<file path="src/rtl/hfast_arb2.sv">
// hfast_arb2: two-client round-robin arbiter onto one HFAST memory port.
// Commands pass combinationally from the winning client to the memory;
// an in-order tag FIFO records which client issued each accepted op so
// that every memory ack (and its rdata) is steered back to its owner.
module hfast_arb2 #(
  parameter int DW     = 256,
  parameter int AW     = 22,
  parameter int TDEPTH = 4
) (
  input  logic              clk,
  input  logic              reset,
  // client 0
  input  logic              c0_opreq,
  output logic              c0_oprdy,
  input  logic              c0_rwbar,
  input  logic [AW-1:0]     c0_addr,
  input  logic [DW/8-1:0]   c0_lanes,
  input  logic [DW-1:0]     c0_wdata,
  output logic              c0_ack,
  output logic [DW-1:0]     c0_rdata,
  // client 1
  input  logic              c1_opreq,
  output logic              c1_oprdy,
  input  logic              c1_rwbar,
  input  logic [AW-1:0]     c1_addr,
  input  logic [DW/8-1:0]   c1_lanes,
  input  logic [DW-1:0]     c1_wdata,
  output logic              c1_ack,
  output logic [DW-1:0]     c1_rdata,
  // shared memory port
  output logic              m_opreq,
  input  logic              m_oprdy,
  output logic              m_rwbar,
  output logic [AW-1:0]     m_addr,
  output logic [DW/8-1:0]   m_lanes,
  output logic [DW-1:0]     m_wdata,
  input  logic              m_ack,
  input  logic [DW-1:0]     m_rdata,
  output logic              err
);

  localparam int PW = $clog2(TDEPTH);
  localparam int CW = PW + 1;

  // Control state: round-robin pointer and tag FIFO bookkeeping.
  logic          rr;
  logic [CW-1:0] count;
  logic [PW-1:0] wptr;
  logic [PW-1:0] rptr;

  // Tag storage only needs the issuing client id: rdata is broadcast to
  // both clients and qualified by ack, so the op direction is not needed
  // to route a completion.
  logic          tag_id [TDEPTH];

  logic full;
  logic empty;
  logic elig0;
  logic elig1;
  logic win_vld;
  logic win_id;
  logic accept;
  logic pop;
  logic head_id;

  assign full  = (count == CW'(TDEPTH));
  assign empty = (count == '0);

  // A full FIFO blocks every grant, even when an ack frees a slot this
  // cycle. Gating with reset keeps all handshakes low while reset is held.
  assign elig0 = reset & c0_opreq & ~full;
  assign elig1 = reset & c1_opreq & ~full;

  // Winner select: a lone eligible client wins, a tie goes to rr.
  always_comb begin
    win_vld = elig0 | elig1;
    win_id  = (elig0 & elig1) ? rr : elig1;
  end

  // Command mux; with no winner win_id is 0 so client 0 drives the bus.
  always_comb begin
    m_opreq = win_vld;
    m_rwbar = win_id ? c1_rwbar : c0_rwbar;
    m_addr  = win_id ? c1_addr  : c0_addr;
    m_lanes = win_id ? c1_lanes : c0_lanes;
    m_wdata = win_id ? c1_wdata : c0_wdata;
  end

  assign accept   = win_vld & m_oprdy;
  assign c0_oprdy = accept & ~win_id;
  assign c1_oprdy = accept &  win_id;

  // Completion routing: an ack with no outstanding tag is dropped.
  assign head_id  = tag_id[rptr];
  assign pop      = reset & m_ack & ~empty;
  assign c0_ack   = pop & ~head_id;
  assign c1_ack   = pop &  head_id;
  assign c0_rdata = m_rdata;
  assign c1_rdata = m_rdata;

  // Pointer, occupancy, round-robin and sticky error updates.
  always_ff @(posedge clk or negedge reset) begin
    if (!reset) begin
      rr    <= 1'b0;
      count <= '0;
      wptr  <= '0;
      rptr  <= '0;
      err   <= 1'b0;
    end else begin
      if (accept) begin
        wptr <= wptr + PW'(1);
        rr   <= ~win_id;
      end
      if (pop) begin
        rptr <= rptr + PW'(1);
      end
      case ({accept, pop})
        2'b10:   count <= count + CW'(1);
        2'b01:   count <= count - CW'(1);
        default: count <= count;
      endcase
      if (m_ack && empty) begin
        err <= 1'b1;
      end
    end
  end

  // Tag payload write; stale entries are never read because count gates pops.
  always_ff @(posedge clk) begin
    if (accept) begin
      tag_id[wptr] <= win_id;
    end
  end

endmodule

</file>
<file path="config.mk">
export PLATFORM = asap7
export DESIGN_NAME = hfast_arb2
export DESIGN_NICKNAME = d
export VERILOG_FILES = /design/src/rtl/hfast_arb2.sv
export SDC_FILE = /design/constraint.sdc
export NUM_CORES = 1
export LEC_CHECK = 0
export BUFFER_PORTS_ARGS = -buffer_cell BUFx2_ASAP7_75t_R
export CORE_AREA = 2.5 2.5 56.5 56.7
export CORNER = TC
export DETAILED_ROUTE_END_ITERATION = 10
export DIE_AREA = 0 0 59 59.2
export MAX_ROUTING_LAYER = M5
export PLACE_DENSITY = 0.3
export SETUP_SLACK_MARGIN = 2.0
export SYNTH_ARGS = -nofsm -noshare
export SYNTH_HDL_FRONTEND = slang
export SYNTH_SLANG_ARGS = --single-unit
</file>
<file path="constraint.sdc">
# times in ps, capacitances in fF
create_clock -name clk -period 250 [get_ports clk]
set_clock_uncertainty 5 [all_clocks]
set_input_delay 12.5 -clock clk [delete_from_list [all_inputs] [get_ports clk]]
set_output_delay 12.5 -clock clk [all_outputs]
set_load 10 [all_outputs]
</file>
==> results of run 1 <==
[area by class of cell]
cell class | instances | area, µm² | share of cell area, %
inverters | 13 | 0.569 | 0.301
repair buffers | 1058 | 101 | 53.2
multi-input cells | 672 | 64.2 | 34.0
tie cells | 9 | 0.394 | 0.208
clock buffers | 4 | 1.17 | 0.617
well taps | 602 | 17.6 | 9.28
flip-flops and latches | 13 | 4.58 | 2.42
[placed cells by master (no fill, tap or decap)]
cell type,count
AND2x2,2
AND3x1,312
AND3x4,2
AND4x1,3
AND5x1,1
AO21x1,27
AO21x2,292
AOI21x1,2
BUFx10,3
BUFx12f,31
BUFx16f,9
BUFx2,712
BUFx24,3
BUFx3,100
BUFx4,2
BUFx4f,54
BUFx6f,144
BUFx8,4
DFFASRHQNx1,9
DFFHQNx1,4
INVx1,13
NAND2x1,2
NAND2x2,2
NOR2x1,5
NOR3x1,1
OA211x2,2
OA21x2,6
OAI21x1,1
OR3x1,4
OR4x1,2
TIEHIx1,9
XNOR2x2,6
[stage by stage]
stage                     setup slack [ps]  TNS, ps  area [µm²]  hold slack, ps
after floorplan                      -22.7    -6896         118           -13.7
after global placement                -121   -29265         166            20.3
after detailed placement              -118   -28209         166            20.3
after CTS                             -125   -35445         181            14.5
after global routing                  -138   -39703         189            18.6
final                                 -121   -33998         189            13.5
[worst min path at each step]
stage	cells past startpoint	end	from	slack [ps]
5_1_grt	3	err	m_ack	19
3_5_place_dp	0	c1_rdata[202]	m_rdata[202]	20
2_1_floorplan	0	count[0]	reset	-14
4_1_cts	3	count[2]	reset	15
3_3_place_gp	0	c1_rdata[202]	m_rdata[202]	20
6_report	3	count[2]	reset	13
[power breakdown]
| group | total [W] | switching (W) | internal [W] |
|---|---|---|---|
| clock | 0.000129 | 0.0000299 | 0.0000996 |
| sequential | 0.000133 | 0.0000247 | 0.000109 |
| combinational | 0.00254 | 0.00152 | 0.00101 |
| total | 0.00280 | 0.00158 | 0.00122 |
[cells by family after synthesis]
family / after synthesis
compound gates: 330
xor+xnor: 6
buf+inv: 630
flops: 13
other cells: 1
simple gates: 336
[layer usage]
layer	wire length (µm)	global-route usage, %	part of all wire (%)	up-vias
M1	-	-	-	4877
M2	6150	10.4	25	7858
M3	7690	10.9	31	1823
M4	6720	12.0	28	1500
M5	3870	7.11	16	0
M6	0	-	0	0
M7	0	-	0	-
[synthesized netlist by cell type (all sizes together)]
library cell  instances  share of area [%]
AND2                  2               0.15
AND3                314                 24
AND4                  3               0.27
AND5                  1               0.10
AO21                319                 25
AOI21                 2               0.20
BUF                 617                 42
DFFASRHQN             9                3.0
DFFHQN                4                1.0
INV                  13               0.50
NAND2                 4               0.41
NOR2                  5               0.38
NOR3                  1               0.14
OA21                  6               0.54
OA211                 2               0.20
OAI21                 1               0.10
OR3                   4               0.31
OR4                   2               0.18
TIEHI                 1              0.038
XNOR2                 6               0.85
[what timing repair did]
action | in CTS | in global routing
setup buffers | 7 | 11
endpoints found under the setup margin | 321 | 324
resized for setup | 459 | 136
hold buffers | 2 | 0
pin swaps | 49 | 42
hold endpoints to repair | 10 | 0
gates cloned | 9 | 20
[flip-flops by register name, indices dropped and copies added (netlist names)]
signal,count
tag_id,4
rptr,2
wptr,2
err,1
rr,1
count,3
[critical path, cell delays in order, from the launching register on]
cell	delay [ps]
DFFASRHQNx1	69
NAND2x2	21
OA21x2	37
BUFx6f	28
BUFx6f	42
AND3x1	35
AO21x2	20
BUFx2	36
==> results.md, run 1 <==
| Step | Quantity | This run |
|---|---|---|
| run | Count of max-cap constraint violations | 0 |
| clocking | Clock Path Buffers | 2 |
| clocking | Number of buffers added by the clock tree synthesis step | 3 |
| synth | Number of instances in the synthesized netlist | 1,316 |
| route | Average vias per placed instance | 6.77 |
| route | Wire per inst | 10.3 µm |
| floorplan | Horizontal extent of the die | 59 µm |
| global routing | Pin count of the biggest net entering global routing | 44 |
| synth | Flip-flop and latch count after synthesis | 13 |
| synth | Share of the synthesized area in compound gates (AO/OA/AOI/OAI) | 26.2% |
| pwr | PnR Total Power | 0.00280 W |
| finish | Final cell count without fillers | 2,371 |
| synth | Number of unique standard cell types used by synthesis | 25 |
| timing | Top achievable clock speed | 2.69 GHz |
| critical path | Setup slack on the worst flop-to-flop path | -26 ps |
| outcome | Outcome | complete, but fails checks |
| clocking | Clk sinks | 13 |
| synth | Yosys warning total | 1 |
| critical path | Highest fanout seen on the critical path | 20 |
| route | Via total after detailed routing | 16,100 |
| critical path | Worst setup path startpoint | count[0] |
| route | Post-route antenna net violation count | 0 |
| synth | Average cell area after synthesis | 0.0865 µm² |
| pwr | PD cells | 14,800 nW/µm² |
| clocking | CTS clock-pin slew for the worst setup and hold paths | 9 ps |
| global routing | Remaining Overflow, GRT | 0 |
| floorplan | Row count | 200 |
| timing | Final Hold Violating Endpoints | 0 |
| timing | Final number of max-transition violations | 0 |
| finish | Area Growth Syn to Fin | 66.1% |
| timing | Transition time at the pin with the least slew margin | 90.9 ps |
| route | Iteration count of the initial detailed-routing pass | 5 |
| global routing | Wire length of the first global-routing pass | 27.2 mm |
| critical path | Launching element type of the critical path | flip-flop |
| timing | Number of endpoints failing setup at the final stage | 325 |
| clocking | Clock tree from TritonCTS | done |
| pwr | Leak pwr | 183 nW |
| clocking | Worst skew pair latency | 36 ps |
| synth | Dominant combinational cell family by area after synthesis | buffers and inverters |
| synth | Seq/Total Area, Yosys | 4.02% |
| floorplan | Die ar. | 3490 µm² |
| floorplan | Ports placed on the boundary | 1,713 |
| route | Remaining design rule violation count | 0 |
| finish | Final-stage net count | 2,654 |
| placement | Number of placed instances, taps included | 2,321 |
| timing | Relative slew slack | 71.6% |
| critical path | R2r worst-path depth | 7 |
| placement | Estimated wirelength of the detail-placed design | 22.7 mm |
| synth | Syn Std Cell Area | 114 µm² |
| critical path | Kind of critical path | flip-flop to primary output |
| finish | End-of-flow core utilization | 6.49% |
| synth | Post-synthesis adder-cell area fraction | 0% |
| placement | Buffers on Ports | 944 |
| timing | Time the worst path needs with I/O delays and setup | 371 ps |
| global routing | Global-route usage over all layers | 10.2% |
| timing | Tcrit/Tclk final | 149% |
| synth | Simple-gate share of the synthesized area | 26.1% |
| critical path | Beginning of the worst register-to-register path | count[1] |
| clocking | Master cell of the clock root buffer | BUFx16f |
| timing | Unrepaired setup endpoints after global routing | true |
| critical path | Crit Reg-Reg Endpoint | count[0] |
| hold path | Path type of the worst min-delay path | primary input to async pin |
| critical path | Required time reported for the critical path endpoint | 233 ps |
| placement | Routability congestion estimate | 0.750 |
| floorplan | Die Ht | 59.2 µm |
| critical path | CP arrival | 354 ps |
| finish | Layout cell share with drive strength beyond 1 | 77.7% |
| global routing | Via count of the first global-routing pass | 14,400 |
| critical path | Worst setup endpoint | m_wdata[18] |
| critical path | Critical path capture point type | primary output |
| outcome | Failing checks | negative setup slack |
| synth | XOR/XNOR Fraction of Synth Area | 0.845% |
| timing | Worst-case setup margin in the final layout | -121 ps |
| pwr | Max VDD drop | 0.00429 V |
| floorplan | Effective utilization at floorplan | 3.91% |
| clocking | Number of levels the H-tree was split into | 1 |
| route | Routed wire length | 24.4 mm |
| route | DRC marker count from the first detailed-route iteration | 324 |
| finish | Antenna cell count | 0 |
| finish | Fillers | 10,900 |
| floorplan | Core Region | 2910 µm² |
Power figures use the tool's default switching activity.
==> run 2, diff against run 1 <==
--- a/config.mk
+++ b/config.mk
@@ -6,13 +6,17 @@
 export NUM_CORES = 1
 export LEC_CHECK = 0
 export BUFFER_PORTS_ARGS = -buffer_cell BUFx2_ASAP7_75t_R
-export CORE_AREA = 2.5 2.5 56.5 56.7
+export CELL_PAD_IN_SITES_DETAIL_PLACEMENT = 1
+export CELL_PAD_IN_SITES_GLOBAL_PLACEMENT = 1
+export CORE_AREA = 2.5 2.5 55.7 55.9
 export CORNER = TC
 export DETAILED_ROUTE_END_ITERATION = 10
-export DIE_AREA = 0 0 59 59.2
+export DIE_AREA = 0 0 58.2 58.4
+export GPL_ROUTABILITY_DRIVEN = 0
 export MAX_ROUTING_LAYER = M5
 export PLACE_DENSITY = 0.3
 export SETUP_SLACK_MARGIN = 2.0
+export SKIP_CTS_REPAIR_TIMING = 1
 export SYNTH_ARGS = -nofsm -noshare
 export SYNTH_HDL_FRONTEND = slang
 export SYNTH_SLANG_ARGS = --single-unit
==> run 2 against run 1 <==
Compared with the run above:
- the flow still finishes with violations (negative setup slack)
- combinational power shrank 11%
- core utilization shrank 0.39 points
- hold slack lost 0.38 ps
- register-to-register slack gained 13 ps
- critical path depth is the same
- design area shrank 8.7%
- sequential cell count is the same
- global-route usage shrank 0.62 points
- worst setup slack lost 9.9 ps
- die area shrank 2.7%
- sequential share of layout area grew 0.23 points
==> results.md, run 2 (same netlist as run 1, synthesis figures left out) <==
| Step | Quantity | This run | vs previous |
|---|---|---|---|
| outcome | Outcome | complete, but fails checks |  |
| finish | Largest registers | tag_id: 4 flops, count: 3 flops |  |
| timing | Top achievable clock speed | 2.62 GHz | -2.6% |
| finish | Final cell count without fillers | 2,346 | -1.1% |
| critical path | Kind of critical path | flip-flop to primary output |  |
| global routing | Global-route usage over all layers | 9.54% | -0.62 points |
| clocking | Number of levels the H-tree was split into | 1 | unchanged |
| finish | Design Area, Final | 173 µm² | -8.7% |
| global routing | Wire length of the first global-routing pass | 25.1 mm | -7.7% |
| route | Remaining design rule violation count | 0 | unchanged |
| floorplan | Row count | 197 | -1.5% |
| route | WL M3 | 7.16 mm | -6.8% |
| pwr | PnR Total Power | 0.00252 W | -9.9% |
| global routing | Remaining Overflow, GRT | 0 | unchanged |
| pwr | Max VDD drop | 0.00364 V | -15% |
| critical path | CP arrival | 364 ps | +10 ps |
| global routing | Pin count of the biggest net entering global routing | 45 | +2.3% |
| placement | Buffers on Ports | 944 | unchanged |
| floorplan | Die Ht | 58.4 µm | -1.4% |
| route | Post-route antenna net violation count | 0 | unchanged |
| clocking | Clk sinks | 13 | unchanged |
| critical path | Launching element type of the critical path | flip-flop |  |
| timing | Final Hold Violating Endpoints | 0 | unchanged |
| finish | Layout cell share with drive strength beyond 1 | 78.0% | +0.31 points |
| timing | Relative slew slack | 69.2% | -2.4 points |
| pwr | PD cells | 14,600 nW/µm² | -1.3% |
| clocking | Worst skew pair latency | 38 ps | +2 ps |
| run | Count of max-cap constraint violations | 0 | unchanged |
| finish | Area Growth Syn to Fin | 51.6% |  |
| route | Wire per inst | 9.42 µm | -8.6% |
| finish | Final-stage net count | 2,638 | -0.60% |
| timing | Unrepaired setup endpoints after global routing | true |  |
| critical path | Required time reported for the critical path endpoint | 233 ps | about the same |
| floorplan | Core Region | 2830 µm² | -3.0% |
| placement | Number of placed instances, taps included | 2,332 | +0.47% |
| clocking | Clock Path Buffers | 2 | unchanged |
| floorplan | Effective utilization at floorplan | 4.03% | +0.12 points |
| clocking | Master cell of the clock root buffer | BUFx16f |  |
| timing | Transition time at the pin with the least slew margin | 98.5 ps | +7.60 ps |
| route | DR WL M4 | 5.42 mm | -19% |
| floorplan | Ports placed on the boundary | 1,713 | unchanged |
| pwr | Leak pwr | 150 nW | -18% |
| clocking | Clock tree from TritonCTS | done |  |
| floorplan | Die ar. | 3400 µm² | -2.7% |
| finish | Most common library cell in the layout ignoring fill and taps | BUFx2 |  |
| outcome | Failing checks | negative setup slack |  |
| timing | Number of endpoints failing setup at the final stage | 321 | -1.2% |
| placement | Estimated wirelength of the detail-placed design | 20.9 mm | -7.9% |
| finish | Flip-flop count of the largest register after layout | 4 | unchanged |
| route | Routed wire length | 22.1 mm | -9.5% |
| timing | Setup TNS | -36,077 ps | -2079 ps |
| critical path | Highest fanout seen on the critical path | 22 | +10% |
| timing | Final number of max-transition violations | 0 | unchanged |
| route | DRC marker count from the first detailed-route iteration | 213 | -34% |
| timing | Tcrit/Tclk final | 153% | +4.0 points |
| floorplan | Horizontal extent of the die | 58.2 µm | -1.4% |
| route | DRT M2 WL | 5.63 mm | -8.5% |
| finish | Most flop-heavy register | tag_id |  |
| route | Average vias per placed instance | 6.66 | -1.6% |
| timing | Worst-case setup margin in the final layout | -131 ps | -9.90 ps |
| timing | Time the worst path needs with I/O delays and setup | 381 ps | +9.90 ps |
| critical path | Critical path capture point type | primary output |  |
| finish | Antenna cell count | 0 | unchanged |
| global routing | Via count of the first global-routing pass | 14,200 | -0.94% |
| route | Via total after detailed routing | 15,600 | -2.6% |
| clocking | Number of buffers added by the clock tree synthesis step | 3 | unchanged |
| placement | Post-Place Cell Area | 166 µm² | +0.56% |
| hold path | Path type of the worst min-delay path | primary input to async pin |  |
| finish | Most used cells in the layout excluding fill and tap cells | BUFx2, AND3x1, AO21x2, BUFx3, BUFx6f |  |
| route | Iteration count of the initial detailed-routing pass | 5 | unchanged |
| clocking | CTS clock-pin slew for the worst setup and hold paths | 9 ps | about the same |
[run 2: cell types whose count changed in the layout (fill, tap and decap cells not counted), sizes merged]
cell	change
BUF	-16
[run 2: worst max-delay path: stages (launching register included)]
cell,delay [ps]
DFFASRHQNx1,67
NAND2x2,21
OA21x2,36
NAND2x2,19
BUFx6f,30
BUFx6f,46
AO21x2,32
BUFx2,36
[run 2: final cells by class]
type	instances	area (µm²)
fillers	11100	2650
tie cells	9	0.394
multi-input cells	672	65.5
flip-flops and latches	13	4.58
clock buffers	4	1.04
well taps	593	17.3
inverters	13	0.569
repair buffers	1042	83.2
[run 2: metrics by stage]
| step | utilization [%] | hold slack [ps] | setup slack [ps] |
|---|---|---|---|
| 2_1_floorplan | - | -13.7 | -22.7 |
| 3_3_place_gp | 5.89 | 20.3 | -106 |
| 3_5_place_dp | 5.89 | 20.3 | -107 |
| 4_1_cts | 5.93 | -9.60 | -150 |
| 5_1_grt | 6.11 | 15.7 | -151 |
| 6_report | 6.11 | 13.1 | -131 |
[run 2: path summary, 6_finish.rpt]
kind	slack [ps]	start	cells past startpoint	endpoint
worst max-delay path	-131	count[0]	7	m_wdata[98]
worst min-delay path	13	reset	3	err
worst max register to register	-13	rr	6	tag_id[2]
worst min register to register	57	rr	1	rr
max in group asynchronous	214	reset	3	count[0]
min in group clk	14	m_ack	3	err
[run 2: layer usage]
metal | part of all wire [%] | track usage (%) | vias to the layer above
M1 | - | - | 4845
M2 | 25 | 10.0 | 7654
M3 | 32 | 10.5 | 1644
M4 | 25 | 9.94 | 1490
M5 | 18 | 7.29 | 0
M6 | 0 | - | 0
M7 | 0 | - | -
[run 2: where the power goes]
group	switching [W]	internal (W)	total, W
Combinational	0.00147	0.000798	0.00227
Sequential	0.0000276	0.000109	0.000136
Clock	0.0000302	0.0000867	0.000117
==> run 3, diff against run 2 <==
--- a/config.mk
+++ b/config.mk
@@ -5,13 +5,13 @@
 export SDC_FILE = /design/constraint.sdc
 export NUM_CORES = 1
 export LEC_CHECK = 0
-export BUFFER_PORTS_ARGS = -buffer_cell BUFx2_ASAP7_75t_R
 export CELL_PAD_IN_SITES_DETAIL_PLACEMENT = 1
 export CELL_PAD_IN_SITES_GLOBAL_PLACEMENT = 1
 export CORE_AREA = 2.5 2.5 55.7 55.9
 export CORNER = TC
 export DETAILED_ROUTE_END_ITERATION = 10
 export DIE_AREA = 0 0 58.2 58.4
+export DONT_BUFFER_PORTS = 1
 export GPL_ROUTABILITY_DRIVEN = 0
 export MAX_ROUTING_LAYER = M5
 export PLACE_DENSITY = 0.3
==> run 3 against run 2 <==
Compared with the run above:
- the run still ends with negative setup slack unresolved
- design area fell by 30%
- register-to-register slack worse by 2 ps
- fmax rose by 2.9%
- wire length fell by 1.2%
- die area unchanged
- hold slack worse by 2.8 ps
- sequential power about the same
- core utilization is 1.8 points lower
- critical endpoint is now m_wdata[179]
==> results.md, run 3 (same netlist as run 1, synthesis figures left out) <==
| Step | Quantity | This run | vs previous |
|---|---|---|---|
| timing | Final number of max-transition violations | 0 | unchanged |
| finish | Antenna cell count | 0 | unchanged |
| clocking | Worst skew pair latency | 37 ps | about the same |
| critical path | Cell at the slowest stage of the critical path | DFFASRHQNx1 |  |
| finish | Fillers | 10,200 | -8.6% |
| critical path | Max incr delay on CP | 68 ps | about the same |
| finish | Layout cell share with drive strength beyond 1 | 57.7% | -20 points |
| pwr | Register share of total power | 5.7% | +0.3 points |
| critical path | Kind of critical path | flip-flop to primary output |  |
| route | WL M3 | 7.00 mm | -2.3% |
| pwr | Power spent charging and discharging nets | 0.00145 W | -5.4% |
| clocking | Number of buffers added by the clock tree synthesis step | 3 | unchanged |
| timing | Worst-case setup margin in the final layout | -121 ps | +10.8 ps |
| finish | End-of-flow core utilization | 4.27% | -1.8 points |
| floorplan | Effective utilization at floorplan | 4.03% | unchanged |
| global routing | Via count of the first global-routing pass | 9,753 | -32% |
| pwr | PD cells | 19,400 nW/µm² | +33% |
| critical path | Launching element type of the critical path | flip-flop |  |
| placement | Buffers on Ports | 0 | -100% |
| timing | Final Hold Violating Endpoints | 0 | unchanged |
| critical path | CP arrival | 353 ps | -11 ps |
| critical path | Bufs and invs on worst path | 6 | +3 |
| clocking | Number of levels the H-tree was split into | 1 | unchanged |
| critical path | Critical path capture point type | primary output |  |
| clocking | Clock Path Buffers | 2 | unchanged |
| outcome | Outcome | complete, but fails checks |  |
| route | DRT M2 WL | 4.65 mm | -17% |
| route | Average vias per placed instance | 8.05 | +21% |
| timing | Worst hold slack across all endpoints | 10.3 ps | -2.76 ps |
| critical path | Setup slack on the worst flop-to-flop path | -14 ps | -2 ps |
| clocking | Master cell of the clock root buffer | BUFx16f |  |
| floorplan | Core Region | 2830 µm² | unchanged |
| finish | Most common library cell in the layout ignoring fill and taps | AND3x1 |  |
| pwr | Pint | 0.000891 W | -10% |
| timing | Transition time at the pin with the least slew margin | 180 ps | +81.4 ps |
| timing | Unrepaired setup endpoints after global routing | true |  |
| finish | Final-stage net count | 1,783 | -32% |
| floorplan | Die ar. | 3400 µm² | unchanged |
| floorplan | Ports placed on the boundary | 1,713 | unchanged |
| clocking | Clock tree from TritonCTS | done |  |
| clocking | CTS clock-pin slew for the worst setup and hold paths | 9 ps | about the same |
| floorplan | Die Ht | 58.4 µm | unchanged |
| hold path | Path type of the worst min-delay path | primary input to async pin |  |
| route | DR WL M4 | 6.35 mm | +17% |
| floorplan | Row count | 197 | unchanged |
| global routing | Global-route usage over all layers | 9.08% | -0.46 points |
| floorplan | Horizontal extent of the die | 58.2 µm | unchanged |
| route | Via total after detailed routing | 12,000 | -23% |
| route | Remaining design rule violation count | 0 | unchanged |
| finish | Largest registers | tag_id: 4 flops, count: 3 flops |  |
| route | Post-route antenna net violation count | 0 | unchanged |
| critical path | Crit Reg-Reg Endpoint | tag_id[2] |  |
| clocking | Clk sinks | 13 | unchanged |
| timing | Tcrit/Tclk final | 148% | -4.3 points |
| critical path | Family with the most delay on the worst path | buffers and inverters |  |
| pwr | Part of the total power dissipated in combinational logic | 88.7% | -1.3 points |
| pwr | Share of power burned in the clock network | 5.6% | +1.0 points |
| finish | Area Growth Syn to Fin | 5.88% |  |
| critical path | Critical Path Most Common Cell | BUFx6f |  |
| outcome | Failing checks | negative setup slack |  |
| route | Routed wire length | 21.8 mm | -1.2% |
| route | Iteration count of the initial detailed-routing pass | 5 | unchanged |
| finish | Most flop-heavy register | tag_id |  |
| pwr | Max VDD drop | 0.00336 V | -7.8% |
| critical path | Cell-by-cell trace of the critical path | NAND2x2 > OA21x2 > BUFx3 > NAND2x2 > BUFx6f > BUFx6f > BUFx6f > BUFx12f > BUFx16f > AO21x2 |  |
| timing | Top achievable clock speed | 2.70 GHz | +2.9% |
| timing | Time the worst path needs with I/O delays and setup | 371 ps | -10.8 ps |
| run | Count of max-cap constraint violations | 0 | unchanged |
| global routing | Remaining Overflow, GRT | 0 | unchanged |
| critical path | Highest fanout seen on the critical path | 7 | -68% |
| route | DRC marker count from the first detailed-route iteration | 279 | +31% |
| route | Wire per inst | 14.6 µm | +55% |
| pwr | Leak pwr | 115 nW | -24% |
| finish | Flip-flop count of the largest register after layout | 4 | unchanged |
| placement | Estimated wirelength of the detail-placed design | 20.1 mm | -4.0% |
| critical path | R2r worst-path depth | 7 | +1 |
| timing | Number of endpoints failing setup at the final stage | 323 | +0.62% |
| global routing | Wire length of the first global-routing pass | 23.2 mm | -7.6% |
| finish | Most used cells in the layout excluding fill and tap cells | AND3x1, AO21x2, BUFx6f, BUFx3, BUFx12f |  |
| critical path | Required time reported for the critical path endpoint | 233 ps | about the same |
| global routing | Pin count of the biggest net entering global routing | 87 | +93% |
| timing | Relative slew slack | 43.8% | -25 points |
| pwr | Switching share of power | 61.8% | +1.3 points |
| critical path | Beginning of the worst register-to-register path | rr |  |
run 3: cell types whose count changed in the layout (fill, tap and decap cells not counted), sizes merged:
cell,previous run,this run
BUF,1046,191
run 3: stage by stage:
step | std cells | setup WS [ps] | power [W] | area, µm² | TNS [ps]
5_1_grt | 1491 | -138 | 0.00242 | 121 | -40022
4_1_cts | 1405 | -156 | 0.00211 | 102 | -39635
2_1_floorplan | 1324 | -22.7 | 0.00225 | 118 | -6896
3_3_place_gp | 1401 | -121 | 0.00198 | 101 | -26909
6_report | 1491 | -121 | 0.00234 | 121 | -33296
3_5_place_dp | 1401 | -112 | 0.00197 | 101 | -26206
run 3: tightest hold or removal path, cell delays in order:
cell and delay [ps]:
BUFx2 15, BUFx2 19, BUFx2 33
run 3: worst max path at each step:
| stage | end | start | slack, ps | cells past startpoint |
|---|---|---|---|---|
| finish | m_wdata[179] | count[1] | -121 | 10 |
| floorplan | m_wdata[100] | count[1] | -23 | 7 |
| global placement | m_wdata[165] | count[0] | -121 | 7 |
| global route | m_wdata[47] | count[1] | -138 | 10 |
| detailed placement | m_wdata[165] | count[0] | -112 | 7 |
| CTS | m_wdata[165] | count[0] | -156 | 7 |
run 3: final cells by class:
class                   instances  area [µm²]  area share, %
clock buffers                   4        1.17          0.967
inverters                      13       0.569          0.472
multi-input cells             672        65.1           54.0
flip-flops and latches         13        4.58           3.80
well taps                     593        17.3           14.3
tie cells                       9       0.394          0.327
repair buffers                187        31.5           26.1
run 3: power groups by stage:
stage	Combinational, W	Sequential, W	Clock (W)
after detailed placement	0.00184	0.000135	0
after global routing	0.00214	0.000136	0.000136
final	0.00207	0.000134	0.000131
after global placement	0.00184	0.000136	0
after floorplan	0.00211	0.000140	0
after CTS	0.00184	0.000135	0.000133
run 3: metal layers:
layer / track usage, % / part of all wire [%] / up-vias
M1: - / - / 3135
M2: 7.40 / 21 / 5528
M3: 9.86 / 32 / 1789
M4: 11.7 / 29 / 1554
M5: 7.19 / 18 / 0
M6: - / 0 / 0
M7: - / 0 / -
